===== src/rtl/zigzag_buffer.sv =====
// zigzag_buffer: ping-pong 8x8 coefficient store that accepts row-parallel
// writes and streams each completed block out serially in JPEG zigzag order.
module zigzag_buffer (
    input  logic        clk,
    input  logic        reset,
    input  logic        in_valid,
    input  logic [63:0] data_in,
    input  logic [14:0] cnt_in,
    output logic        out_valid,
    input  logic        out_ready,
    output logic [7:0]  out_data,
    output logic [5:0]  out_index,
    output logic        out_last,
    output logic        overflow
);

    typedef enum logic {
        IDLE,
        STREAM
    } state_t;

    // Zigzag position -> row*8+col address inside one bank.
    localparam logic [5:0] ZIGZAG [64] = '{
        6'd0,  6'd1,  6'd8,  6'd16, 6'd9,  6'd2,  6'd3,  6'd10,
        6'd17, 6'd24, 6'd32, 6'd25, 6'd18, 6'd11, 6'd4,  6'd5,
        6'd12, 6'd19, 6'd26, 6'd33, 6'd40, 6'd48, 6'd41, 6'd34,
        6'd27, 6'd20, 6'd13, 6'd6,  6'd7,  6'd14, 6'd21, 6'd28,
        6'd35, 6'd42, 6'd49, 6'd56, 6'd57, 6'd50, 6'd43, 6'd36,
        6'd29, 6'd22, 6'd15, 6'd23, 6'd30, 6'd37, 6'd44, 6'd51,
        6'd58, 6'd59, 6'd52, 6'd45, 6'd38, 6'd31, 6'd39, 6'd46,
        6'd53, 6'd60, 6'd61, 6'd54, 6'd47, 6'd55, 6'd62, 6'd63
    };

    logic [7:0] mem_q [128];
    logic [1:0] full_q;
    logic [1:0] full_d;
    logic       wrBank_q;
    logic       rdBank_q;
    logic       overflow_q;
    state_t     state_q;
    logic       outValid_q;
    logic [7:0] outData_q;
    logic [5:0] outIndex_q;
    logic       outLast_q;

    logic [2:0] wrRow;
    logic       wrAccept;
    logic       wrDrop;
    logic       wrDone;
    logic       rdDone;
    logic       otherBank;
    logic [5:0] nextIndex;
    logic       unusedCntBits;

    // The upper counter bits belong to the wider pipeline and carry no meaning here.
    assign unusedCntBits = ^cnt_in[14:3];

    // Decode the incoming row, classify the write, and merge set/clear of the full flags.
    // A completing write and a completing read always refer to different banks,
    // because a write only lands in an empty bank and a read only drains a full one.
    always_comb begin
        wrRow     = cnt_in[2:0] - 3'd3;
        wrAccept  = in_valid && !full_q[wrBank_q];
        wrDrop    = in_valid && full_q[wrBank_q];
        wrDone    = wrAccept && (wrRow == 3'd7);
        rdDone    = (state_q == STREAM) && out_ready && (outIndex_q == 6'd63);
        otherBank = ~rdBank_q;
        nextIndex = outIndex_q + 6'd1;
        full_d    = full_q;
        if (wrDone) begin
            full_d[wrBank_q] = 1'b1;
        end
        if (rdDone) begin
            full_d[rdBank_q] = 1'b0;
        end
    end

    // Write-side bookkeeping: bank occupancy, write pointer and the sticky drop flag.
    always_ff @(posedge clk) begin
        if (reset) begin
            full_q     <= 2'b00;
            wrBank_q   <= 1'b0;
            overflow_q <= 1'b0;
        end else begin
            full_q <= full_d;
            if (wrDone) begin
                wrBank_q <= ~wrBank_q;
            end
            if (wrDrop) begin
                overflow_q <= 1'b1;
            end
        end
    end

    // Coefficient storage; contents survive reset since the full flags gate their use.
    always_ff @(posedge clk) begin
        if (wrAccept) begin
            for (int c = 0; c < 8; c++) begin
                mem_q[{wrBank_q, wrRow, 3'(c)}] <= data_in[63 - 8*c -: 8];
            end
        end
    end

    // Read FSM with registered outputs; hands over to the other bank without a bubble.
    always_ff @(posedge clk) begin
        if (reset) begin
            state_q    <= IDLE;
            rdBank_q   <= 1'b0;
            outValid_q <= 1'b0;
            outData_q  <= 8'd0;
            outIndex_q <= 6'd0;
            outLast_q  <= 1'b0;
        end else begin
            case (state_q)
                IDLE: begin
                    if (full_q[rdBank_q]) begin
                        state_q    <= STREAM;
                        outValid_q <= 1'b1;
                        outData_q  <= mem_q[{rdBank_q, ZIGZAG[0]}];
                        outIndex_q <= 6'd0;
                        outLast_q  <= 1'b0;
                    end
                end
                STREAM: begin
                    if (out_ready) begin
                        if (outIndex_q != 6'd63) begin
                            outData_q  <= mem_q[{rdBank_q, ZIGZAG[nextIndex]}];
                            outIndex_q <= nextIndex;
                            outLast_q  <= (nextIndex == 6'd63);
                        end else begin
                            rdBank_q   <= otherBank;
                            outIndex_q <= 6'd0;
                            outLast_q  <= 1'b0;
                            if (full_q[otherBank]) begin
                                outData_q <= mem_q[{otherBank, ZIGZAG[0]}];
                            end else begin
                                state_q    <= IDLE;
                                outValid_q <= 1'b0;
                            end
                        end
                    end
                end
                default: begin
                    state_q    <= IDLE;
                    outValid_q <= 1'b0;
                end
            endcase
        end
    end

    assign out_valid = outValid_q;
    assign out_data  = outData_q;
    assign out_index = outIndex_q;
    assign out_last  = outLast_q;
    assign overflow  = overflow_q;

endmodule

===== config.mk =====
export PLATFORM = ihp-sg13g2
export DESIGN_NAME = zigzag_buffer
export DESIGN_NICKNAME = d
export VERILOG_FILES = /design/src/rtl/zigzag_buffer.sv
export SDC_FILE = /design/constraint.sdc
export NUM_CORES = 1
export LEC_CHECK = 0
export BUFFER_PORTS_ARGS = -buffer_cell sg13g2_buf_2
export CAP_MARGIN = 20
export CORE_ASPECT_RATIO = 2
export CORE_UTILIZATION = 25
export CTS_CLUSTER_SIZE = 6
export DETAILED_ROUTE_END_ITERATION = 7
export SETUP_SLACK_MARGIN = 0.02
export SLEW_MARGIN = 20
export SYNTH_ARGS = -nofsm -noshare
export SYNTH_HDL_FRONTEND = slang
export SYNTH_SLANG_ARGS = --single-unit

===== constraint.sdc =====
create_clock -name clk -period 2.4 [get_ports clk]
set_clock_uncertainty 0.15 [all_clocks]
set_input_delay 0.48 -clock clk [delete_from_list [all_inputs] [get_ports clk]]
set_output_delay 0.48 -clock clk [all_outputs]
set_load 0.05 [all_outputs]

After elaboration in Yosys (flattened, before gate mapping)
Memories as Yosys holds them, arrays and structs flattened. A register that Yosys moved wholly into a read port is not among the register bits. Cells that the tools add are included.

Flip-flop bits (word level): 22. Memory bits (writable): 1024. Memory bits (read-only): 384. Bits of input ports: 83. Output and inout port bits: 17. Logic and storage cells: 89. Memories kept: 2.

$add $sub $neg: 2. Order comparisons: 6. Eq/ne operators: 9. Multiplexer cells: 41. Bitwise gates (word level): 8. Reductions and logical operators: 12.

Memory list: mem_q (words 128, width 8, rd ports 3, clocked after memory_dff 1, write ports 8, line 34) `logic [7:0] mem_q [128];`; (name not given) (words 64, width 6, rd ports 1, clocked after memory_dff 0, write ports 0, line 127) `outData_q <= mem_q[{rdBank_q, ZIGZAG[nextIndex]}];`.

Operators by type and width (number): two-way mux 8 bit (4); two-way mux 6 bit (5); two-way mux 1 bit (21); one-hot mux 8 bit (2 select lines) (1); two-way mux 7 bit (2); == test 6 bit (second input constant) (2); one-hot mux 6 bit (2 select lines) (1); inequality test 2 bit (second input constant) (4); greater-or-equal comparator 7 bit (second input constant) (1); logical AND 1 bit (7); NOT 6 -> 7 bit (1); adder 6 x 1 -> 6 bit (second input constant) (1); less-than comparator 1 x 2 -> 1 bit (second input constant) (3); inequality test 6 bit (second input constant) (1); one-hot mux 1 bit (2 select lines) (3); AND reduction 3 bit (2); two-way mux 2 bit (2); NOT 1 bit (4); AND reduction 4 bit (1); == test 3 bit (second input constant) (1); inequality test 3 x 1 -> 1 bit (second input constant) (1); subtractor 3 x 2 -> 3 bit (second input constant) (1); bitwise AND 2 bit (1); demux 1 bit (select 1 bit) (2); 5 further kinds (6).

Depth between registers and ports, before layout
Gate-level depths: netlist of the first run. An unclocked memory read counts as a cell.

Depth after elaboration: 9. Depth in mapped cells: 17. Depth with buffers taken out: 11.

Worst setup path before layout of the first run
No wires, ideal clock.

Kind: register to register. Start point: register outIndex_q[0], in the netlist out_index[0]. End point: register outData_q[6], in the netlist out_data[6]. Setup time: 0.122 ns. Data arrival time: 1.998 ns. Data required time: 2.128 ns. Slack: 0.130 ns. Cell stages (with the launch flop): 16. Buffers on the path: 5. Period minus slack after synthesis: 2.270 ns. Cells stage by stage: dfrbpq_1 > buf_8 > buf_16 > o21ai_1 > a21o_1 > a221oi_1 > buf_8 > buf_16 > buf_16 > mux2_1 > mux4_1 > o21ai_1 > a21o_1 > nand4_1 > a221oi_1 > nor2_1.

Word-level cells in the longest chain between the ends: 9. Elaborated cells between the ends (all ways): 12. Those cells by class: 1 x add/sub; 2 x eq/ne; 5 x mux; 1 x bitwise; 1 x reduce/logical; 2 x memory.

Ends and longest elaborated chain: from (decl) (line 43) `logic [5:0] outIndex_q;`; from (signal assigned) (line 128) `outIndex_q <= nextIndex;`; adder 6 x 1 -> 6 bit (line 68) `nextIndex = outIndex_q + 6'd1;`; NOT 6 -> 7 bit (not written as such) (line 127); memory (64 x 6 bit); two-way mux 6 bit (not written as such) (2 in series) (line 127); memory (128 x 8 bit); two-way mux 8 bit (line 126) `if (outIndex_q != 6'd63) begin`; two-way mux 8 bit (line 125) `if (out_ready) begin`; one-hot mux 8 bit (2 select lines) (line 114) `case (state_q)`; to (signal assigned) (line 119) `outData_q <= mem_q[{rdBank_q, ZIGZAG[0]}];`; to (signal assigned) (line 127); to (signal assigned) (line 135) `outData_q <= mem_q[{otherBank, ZIGZAG[0]}];`; to (decl) (line 42) `logic [7:0] outData_q;`.

Several ways; a longest one is shown, not always the timed one. The select of a mux whose other input is x is not followed. A chain may end at the register's enable or synchronous reset.

Worst setup path in the final report of the first run
Start point: register outIndex_q[4], in the netlist out_index[4]. End point: register outData_q[2], in the netlist out_data[2].

The elaborated chain is that of the path after synthesis.

==> results of run 1 <==
how the worst min path moves through the flow:
stage                startpoint     endpoint  slack (ns)  depth (start not counted)
floorplan           mem_q[4][7]  mem_q[4][7]        0.13                          2
global placement       overflow     overflow        0.12                          2
detailed placement     overflow     overflow        0.14                          2
CTS                    in_valid     overflow       0.001                          3
global route           in_valid     overflow       0.006                          3
finish                 overflow     overflow        0.14                          2
per-stage QoR:
| step | power (µW) | utilization | cells | hold WS (ns) | cell area [µm²] |
|---|---|---|---|---|---|
| after global routing | 54800 | 0.316 | 5301 | 0.00618 | 116000 |
| after floorplan | 31700 | - | 4595 | 0.129 | 100000 |
| after CTS | 53500 | 0.314 | 5271 | 0.00112 | 116000 |
| after detailed placement | 33100 | 0.281 | 5000 | 0.137 | 104000 |
| final | 53600 | 0.316 | 5301 | 0.145 | 116000 |
| after global placement | 32900 | 0.281 | 4997 | 0.125 | 104000 |
report_power, final:
| group | total, µW | internal (µW) | switching (µW) |
|---|---|---|---|
| logic | 4150 | 2530 | 1620 |
| registers | 28900 | 27800 | 1130 |
| clock network | 20500 | 14100 | 6390 |
cells by family (layout without fill, tap and decap cells):
group	count (synthesis)	after routing	synth area share
other cells	1	1047	0.0000784
simple gates	397	397	0.0389
compound gates	277	277	0.0317
mux	1383	1383	0.314
flops	1047	1047	0.554
buf+inv	439	1145	0.0598
xor+xnor	5	5	0.000784
critical path, delay by kind of cell (launching register included):
family / cells / cell delay, ns
AND/OR/NAND/NOR: 3 / 0.49
AO/OA/AOI/OAI: 6 / 0.82
flip-flops: 1 / 0.23
buffers and inverters: 7 / 0.62
layer usage:
| layer | wire [µm] | up-vias | GRT usage |
|---|---|---|---|
| Metal1 | - | 16500 | - |
| Metal2 | 128000 | 16300 | 0.184 |
| Metal3 | 82100 | 1018 | 0.0891 |
| Metal4 | 11500 | 14 | 0.00568 |
| Metal5 | 77 | - | 0 |
layout make-up:
class	count	area, µm²	area share
timing repair buffer	891	11000	0.0941
sequential	1047	51300	0.441
clock buffer	234	10600	0.0910
multi-input combinational	2062	35900	0.308
inverter	20	116	0.000997
tie	1047	7600	0.0653
registers in the layout (all words and copies together) (netlist names), 2 cells and up, named ones only:
signal / cells
mem_q: 1024
full_q: 2
out_data: 8
out_index: 6
cells in the mapped netlist (5+ instances only):
cell | n | area, µm²
nand2_1 | 84 | 610
mux4_1 | 200 | 7620
nor2b_2 | 6 | 76.2
nand3b_1 | 12 | 152
nor2_1 | 73 | 530
or2_1 | 10 | 90.7
nand4_1 | 20 | 218
nand2b_1 | 30 | 272
buf_16 | 22 | 998
and2_1 | 31 | 281
a21oi_1 | 70 | 635
buf_2 | 108 | 980
a21o_1 | 14 | 178
and3_1 | 10 | 127
mux2_1 | 1183 | 21500
a221oi_1 | 49 | 711
nor4_1 | 6 | 65.3
inv_1 | 18 | 98.0
o21ai_1 | 90 | 816
buf_8 | 64 | 1510
dfrbpq_1 | 1047 | 51300
or3_1 | 5 | 63.5
a22oi_1 | 51 | 553
nor3_1 | 30 | 272
buf_4 | 41 | 595
buf_1 | 184 | 1340
nand3_1 | 42 | 381
nor2b_1 | 17 | 154
timing repair:
action	in CTS	in global routing
pin swaps	54	49
hold buffers	2	5
resized for setup	113	55
setup buffers	37	31
hold endpoints to repair	2	5
setup endpoints to repair	16	21
==> results.ini, run 1 <==
[detailed_routing]
drt_iter0_drc=2247
via_count=33800
wl_um=222000
drc=0
first_pass_iters=4
via_per_inst=6.38
ant_nets=0
routedWlPerCell_um=41.8

[run_status]
violations=setup timing
status=complete, but fails checks

[yosys]
synth_cells=3549
ys_types=41
synth_ff_type=dfrbpq_1
ys_seq_area_frac=0.554
syn_area_um2=92500
postSynthAreaPerCell_um2=26.1
yosys_warnings=1
synth-seq-cells=1047

[global_routing]
grt_max_degree=9
grt_pass1_vias=34700
grtUsageTotal=0.0675
grt_overflow_total=0
antenna_found_initial=11
grt_pass1_wl_um=312000

[cells_and_area]
final_nets=5368
nFillCells=23000
area_growth_pct=25.8
num_antenna_cells=0
layout-drive-gt1-share=0.140
final_cell_mix=mux2_1 (1,177), tiehi (1,047), dfrbpq_1 (1,041)
layout_commonest_cell=mux2_1

[job]
cap_violations=0

[worst_setup_path]
crit_end=out_data[2]
path_cells=buf_1, nand3b_1, a21oi_2, or4_1, a22oi_1, buf_8, buf_16, buf_16, buf_8, buf_16, buf_2, nand2_2, o21ai_1, o21ai_1, o21ai_1, a21oi_1
cpPeakStageDelay_ns=0.26
startpoint=out_index[4]
cp-end-kind=flip-flop
r2r_setup_slack_ns=-0.05
slowest_stage=or4_1
r2r_cells=16
cp.required_ns=2.52
r2r_start=out_index[4]
start_kind=flip-flop
crit_type=reg2reg
timing.rr.end=out_data[2]
path_max_fanout=7
arrival_ns=2.57

[placed_design]
numPortBuffers=87
post-place-ws_ns=-0.508
dp_hpwl_um=172000
gp_congestion=0.468

[sta]
slew_viol_final=0
fmax_mhz=409
finalHoldViolCount=0
final.period_utilization=1.02
period_minus_slack_ns=2.45
setup_viol=7
postLayoutSetupSlackWorst_ns=-0.0470
drv_fanout=0
tns_ns=-0.207
max-slew-margin-rel=0.846
worstMarginPinSlew_ns=0.386
rsz0062_at_grt=true

[die]
die_w_um=465
tap_cells=0
die_height_um=895
initial_core_util=0.251
core_area_um2=369000
rows=227
ios=100
die_area_um2=416000

[power_and_ir_drop]
vdd_drop_max_mv=7.45
power_density_nw_per_um2=460
power.leakage_uw=16.7

[cts]
ctsHtreeMaxLevel=5
path_clk_slew_ns=0.02
numCtsBuffers=216
clock_path_buffers=4
cts_tree=built
cts_root_buffer=buf_16
clk_latency_ns=0.39
clock_sinks=1047

[worst_hold_path]
min_path_type=reg2reg

Note: power is estimated with default switching activity, not from simulation.
==> run 2: changes to the inputs <==
Settings changed: CTS_BUF_LIST from default to sg13g2_buf_16.
==> results.ini, run 2 (synthesis gave the netlist of run 1 again) <==
[run_status]
status=complete, but fails checks  ; unchanged
violations=setup timing  ; unchanged

[cts]
numCtsBuffers=216  ; unchanged
cts_root_buffer=buf_16  ; unchanged
ctsHtreeMaxLevel=5  ; unchanged
clk_latency_ns=0.40  ; was 0.39 ns
clock_sinks=1047  ; unchanged
cts_tree=built  ; unchanged
path_clk_slew_ns=0.02  ; about the same
clock_path_buffers=4  ; unchanged

[die]
die_area_um2=416000  ; unchanged
die_w_um=465  ; unchanged
die_height_um=895  ; unchanged
ios=100  ; unchanged
tap_cells=0  ; unchanged
core_area_um2=369000  ; unchanged
rows=227  ; unchanged
initial_core_util=0.251  ; unchanged

[sta]
worstMarginPinSlew_ns=0.390  ; was 0.386 ns
setup_viol=5  ; was 7
drv_fanout=0  ; unchanged
finalHoldViolCount=0  ; unchanged
rsz0062_at_grt=true  ; unchanged
postLayoutSetupSlackWorst_ns=-0.0471  ; was -0.0470 ns
fmax_mhz=409  ; about the same
max-slew-margin-rel=0.845  ; was 0.846
slew_viol_final=0  ; unchanged
final.period_utilization=1.02  ; about the same
period_minus_slack_ns=2.45  ; about the same

[global_routing]
grt_max_degree=9  ; unchanged
antenna_found_initial=11  ; unchanged
grt_pass1_wl_um=312000  ; about the same
grtUsageTotal=0.0674  ; was 0.0675
grt_pass1_vias=34600  ; was 34,700
grt_overflow_total=0  ; unchanged

[cells_and_area]
final_cell_mix=mux2_1 (1,175), tiehi (1,047), dfrbpq_1 (1,041)  ; was mux2_1 (1,177), tiehi (1,047), dfrbpq_1 (1,041)
seq_area_um2=51300  ; unchanged
layout-drive-gt1-share=0.141  ; was 0.140
num_antenna_cells=0  ; unchanged
multi_input_area_um2=35900  ; about the same
layout_commonest_cell=mux2_1  ; unchanged
largest_reg_flops=1024  ; unchanged
regMostFlops=mem_q  ; unchanged
final_nets=5354  ; was 5,368
nFillCells=23100  ; was 23,000
area_growth_pct=25.4  ; was 25.8%
utilization=0.315  ; was 0.316

[placed_design]
numPortBuffers=87  ; unchanged
dp_hpwl_um=172000  ; unchanged
gp_congestion=0.468  ; unchanged
post-place-ws_ns=-0.508  ; unchanged

[detailed_routing]
routedWlPerCell_um=41.9  ; was 41.8 µm
drt_iter0_drc=2335  ; was 2,247
drc=0  ; unchanged
ant_nets=0  ; unchanged
via_per_inst=6.39  ; was 6.38
wl_um=222000  ; about the same
first_pass_iters=5  ; was 4
via_count=33800  ; about the same

[job]
cap_violations=0  ; unchanged

[power_and_ir_drop]
power_density_nw_per_um2=461  ; was 460 nW/µm²
power.leakage_uw=16.7  ; about the same
vdd_drop_max_mv=8.10  ; was 7.45 mV
power_uw=53500  ; was 53,600 µW

[worst_setup_path]
start_kind=flip-flop  ; unchanged
cpPeakStageDelay_ns=0.29  ; was 0.26 ns
path_cells=buf_8, buf_2, nor2b_1, buf_2, nand2_1, nand4_1, a221oi_1, buf_4, buf_8, nand2_2, buf_4, nor2_2, nand3_1, and4_1, a221oi_1, nor2_1  ; was buf_1, nand3b_1, a21oi_2, or4_1, a22oi_1, buf_8, buf_16, buf_16, buf_8, buf_16, buf_2, nand2_2, o21ai_1, o21ai_1, o21ai_1, a21oi_1
path_max_fanout=7  ; unchanged
crit_type=reg2reg  ; unchanged
arrival_ns=2.57  ; about the same
slowest_stage=a221oi_1  ; was or4_1
cp-end-kind=flip-flop  ; unchanged
cp.required_ns=2.53  ; was 2.52 ns

[worst_hold_path]
min_path_type=reg2reg  ; unchanged

==> run 2: changes by cell type in the layout (fill, tap and decap cells not counted), sizes merged <==
cell / delta
buf: -15
inv: +1
==> run 2: repair_timing <==
action / 4_1_cts / 5_1_grt
setup buffers: 23 / 24
hold buffers: 2 / 5
gates resized for setup: 71 / 79
endpoints found under the hold margin: 2 / 5
pin swaps: 34 / 53
setup endpoints to repair: 16 / 22
==> run 2: metrics by stage <==
step                      std cells  TNS, ns  area, µm²  hold WS [ns]
final                          5287   -0.143     116000         0.145
after detailed placement       5000    -3.19     104000         0.137
after global routing           5287    -1.13     116000       0.00784
after CTS                      5259   -0.335     115000       0.00112
after floorplan                4595        0     100000         0.129
after global placement         4997    -1.84     104000         0.125
==> run 2: worst paths after layout <==
kind                                    from     endpoint  slack [ns]  cells after the start
worst max-delay path            out_index[4]  out_data[6]       -0.05                     16
worst min register to register      overflow     overflow        0.14                      2
worst min-delay path                overflow     overflow        0.14                      2
worst max register to register  out_index[4]  out_data[6]       -0.05                     16
==> run 2: worst max-delay path, delay by kind of cell, from the launching register on <==
kind	cells	cell delay (ns)
and+or+nand+nor	8	0.79
buffers and inverters	6	0.67
AOI/OAI and AO/OA	2	0.48
DFF	1	0.25
==> run 2: report_power, final <==
part / internal, µW / total (µW) / switching (µW)
Combinational: 2530 / 4150 / 1620
Sequential: 27800 / 28900 / 1120
Clock: 14100 / 20500 / 6380
==> run 2: layout make-up <==
type,instances,share of cell area
clock buffer,233,0.0911
inverter,20,0.000985
clock inverter,1,0.0000938
sequential,1047,0.442
tie,1047,0.0655
timing repair buffer,877,0.0908
multi-input combinational,2062,0.309
==> run 2: routing by layer <==
metal	track usage	part of all wire	wire (µm)	vias up
Metal1	-	-	-	16500
Metal2	0.184	0.58	128000	16300
Metal3	0.0890	0.37	82100	962
Metal4	0.00559	0.051	11300	14
Metal5	0	0.00037	82	-
==> run 3: changes to the inputs <==
Settings changed: BUFFER_PORTS_ARGS -buffer_cell sg13g2_buf_2 to default, CORE_ASPECT_RATIO 2 to 1.2, DONT_BUFFER_PORTS from default to 1.
==> results.ini, run 3 (synthesis gave the netlist of run 1 again) <==
[cells_and_area]
utilization=0.316  ; was 0.315
final_cell_mix=mux2_1 (1,181), tiehi (1,047), dfrbpq_1 (1,041)  ; was mux2_1 (1,175), tiehi (1,047), dfrbpq_1 (1,041)
largest_reg_flops=1024  ; unchanged
layout-drive-gt1-share=0.120  ; was 0.141
layout_commonest_cell=mux2_1  ; unchanged
area_growth_pct=25.5  ; was 25.4%
final_nets=5253  ; was 5,354
postLayoutCellArea_um2=116000  ; about the same
regMostFlops=mem_q  ; unchanged

[sta]
final.period_utilization=1.01  ; was 1.02
finalHoldViolCount=0  ; unchanged
setup_viol=2  ; was 5
drv_fanout=10  ; was 0
period_minus_slack_ns=2.43  ; was 2.45 ns
fmax_mhz=411  ; was 409 MHz
worstMarginPinSlew_ns=0.510  ; was 0.390 ns
holdWs_ns=0.0490  ; was 0.145 ns
slew_viol_final=0  ; unchanged
postLayoutSetupSlackWorst_ns=-0.0327  ; was -0.0471 ns
rsz0062_at_grt=true  ; unchanged
max-slew-margin-rel=0.797  ; was 0.845

[detailed_routing]
first_pass_iters=7  ; was 5
ant_nets=0  ; unchanged
drt_iter0_drc=1977  ; was 2,335
via_per_inst=6.30  ; was 6.39
via_count=32700  ; was 33,800
wl_um=217000  ; was 222,000 µm
drc=0  ; unchanged
routedWlPerCell_um=41.7  ; was 41.9 µm

[worst_setup_path]
timing.rr.end=out_data[2]  ; was out_data[6]
crit_type=reg2reg  ; unchanged
r2r_setup_slack_ns=-0.03  ; was -0.05 ns
start_kind=flip-flop  ; unchanged
r2r_cells=15  ; was 16
arrival_ns=2.58  ; was 2.57 ns
path_max_fanout=8  ; was 7
cp.required_ns=2.54  ; was 2.53 ns
r2r_start=out_index[0]  ; was out_index[4]
cp-end-kind=flip-flop  ; unchanged

[global_routing]
grtUsageTotal=0.0647  ; was 0.0674
grt_pass1_wl_um=300000  ; was 312,000 µm
antenna_found_initial=11  ; unchanged
grt_pass1_vias=34200  ; was 34,600
grt_overflow_total=0  ; unchanged
grt_max_degree=17  ; was 9

[die]
die_height_um=701  ; was 895 µm
core_area_um2=367000  ; was 369,000 µm²
rows=175  ; was 227
ios=100  ; unchanged
die_w_um=590  ; was 465 µm
initial_core_util=0.252  ; was 0.251
tap_cells=0  ; unchanged
die_area_um2=414000  ; was 416,000 µm²

[worst_hold_path]
hold_end=mem_q[44][3]  ; was overflow
hold_depth=1  ; was 2
min-delay-start=data_in[27]  ; was overflow
min_path_type=in2reg  ; was reg2reg

[run_status]
violations=fanout limit, setup timing  ; was setup timing
status=complete, but fails checks  ; unchanged

[cts]
clock_sinks=1047  ; unchanged
cts_root_buffer=buf_16  ; unchanged
ctsHtreeMaxLevel=5  ; unchanged
path_clk_slew_ns=0.02  ; about the same
clk_latency_ns=0.44  ; was 0.40 ns
clock_path_buffers=4  ; unchanged
numCtsBuffers=224  ; was 216
cts_tree=built  ; unchanged

[placed_design]
numPortBuffers=0  ; was 87
place_area_um2=102000  ; was 104,000 µm²
gp_congestion=0.465  ; was 0.468
dp_hpwl_um=147000  ; was 172,000 µm

[job]
cap_violations=0  ; unchanged

[power_and_ir_drop]
vdd_drop_max_mv=7.18  ; was 8.10 mV
power.leakage_uw=16.7  ; about the same
power_density_nw_per_um2=461  ; about the same

==> run 3: cell types whose count changed in the layout (fill, tap and decap cells not counted), moves of 13 or more <==
cell	delta
antennanp	+13
buf_1	-105
buf_2	-107
buf_4	-16
buf_8	+16
dlygate4sd3_1	+113
==> run 3: where the power goes <==
| part | total [µW] | internal (µW) | switching [µW] |
|---|---|---|---|
| sequential | 28900 | 27800 | 1120 |
| clock | 20700 | 14500 | 6200 |
| combinational | 3960 | 2570 | 1390 |
==> run 3: worst max-delay path by stage <==
| stage | to | startpoint | slack [ns] |
|---|---|---|---|
| 6_report | out_data[2] | out_index[0] | -0.03 |
| 5_1_grt | out_data[3] | out_index[0] | -0.15 |
| 4_1_cts | out_data[7] | out_index[0] | 0.001 |
| 3_5_place_dp | out_data[6] | out_index[1] | -0.30 |
| 3_3_place_gp | out_data[2] | out_index[1] | -0.30 |
| 2_1_floorplan | out_data[6] | out_index[0] | 0.13 |
==> run 3: metrics by stage <==
stage	TNS, ns	cells	worst slack, ns	total power [µW]
floorplan	0	4595	0.130	31700
global placement	-1.89	4740	-0.301	32400
detailed placement	-1.84	4740	-0.303	32600
CTS	0	5077	0.00138	53400
global route	-1.01	5189	-0.147	54800
finish	-0.0389	5197	-0.0327	53500
==> run 3: final cells by class <==
cell class / instances / area [µm²]
tie: 1047 / 7600
clock inverter: 1 / 10.9
inverter: 20 / 114
multi-input combinational: 2062 / 35800
fill: 22800 / 251000
timing repair buffer: 768 / 10300
sequential: 1047 / 51300
antenna: 13 / 70.8
clock buffer: 239 / 10800
==> run 3: layer usage <==
layer	up-vias	wire length, µm	track usage
Metal1	16300	-	-
Metal2	15700	114000	0.155
Metal3	675	96500	0.106
Metal4	16	6250	0.00202
Metal5	-	120	0
==> run 3: worst max-delay path, cell delays in order, from the launching register on <==
cell and delay (ns):
dfrbpq_2 0.23, buf_8 0.11, buf_1 0.07, nor2b_2 0.10, o21ai_1 0.08, a21o_1 0.14
nand3_1 0.21, buf_8 0.19, buf_16 0.11, buf_2 0.09, mux4_1 0.13, and2_1 0.11
a221oi_1 0.05, a221oi_1 0.30, a21oi_1 0.15, a21oi_1 0.09
==> run 3: timing repair <==
item | 4_1_cts | 5_1_grt
setup buffers | 16 | 40
gates cloned | 0 | 0
hold buffers | 81 | 39
pin swaps | 30 | 71
hold endpoints to repair | 275 | 167
setup endpoints to repair | 12 | 65
resized for setup | 51 | 72
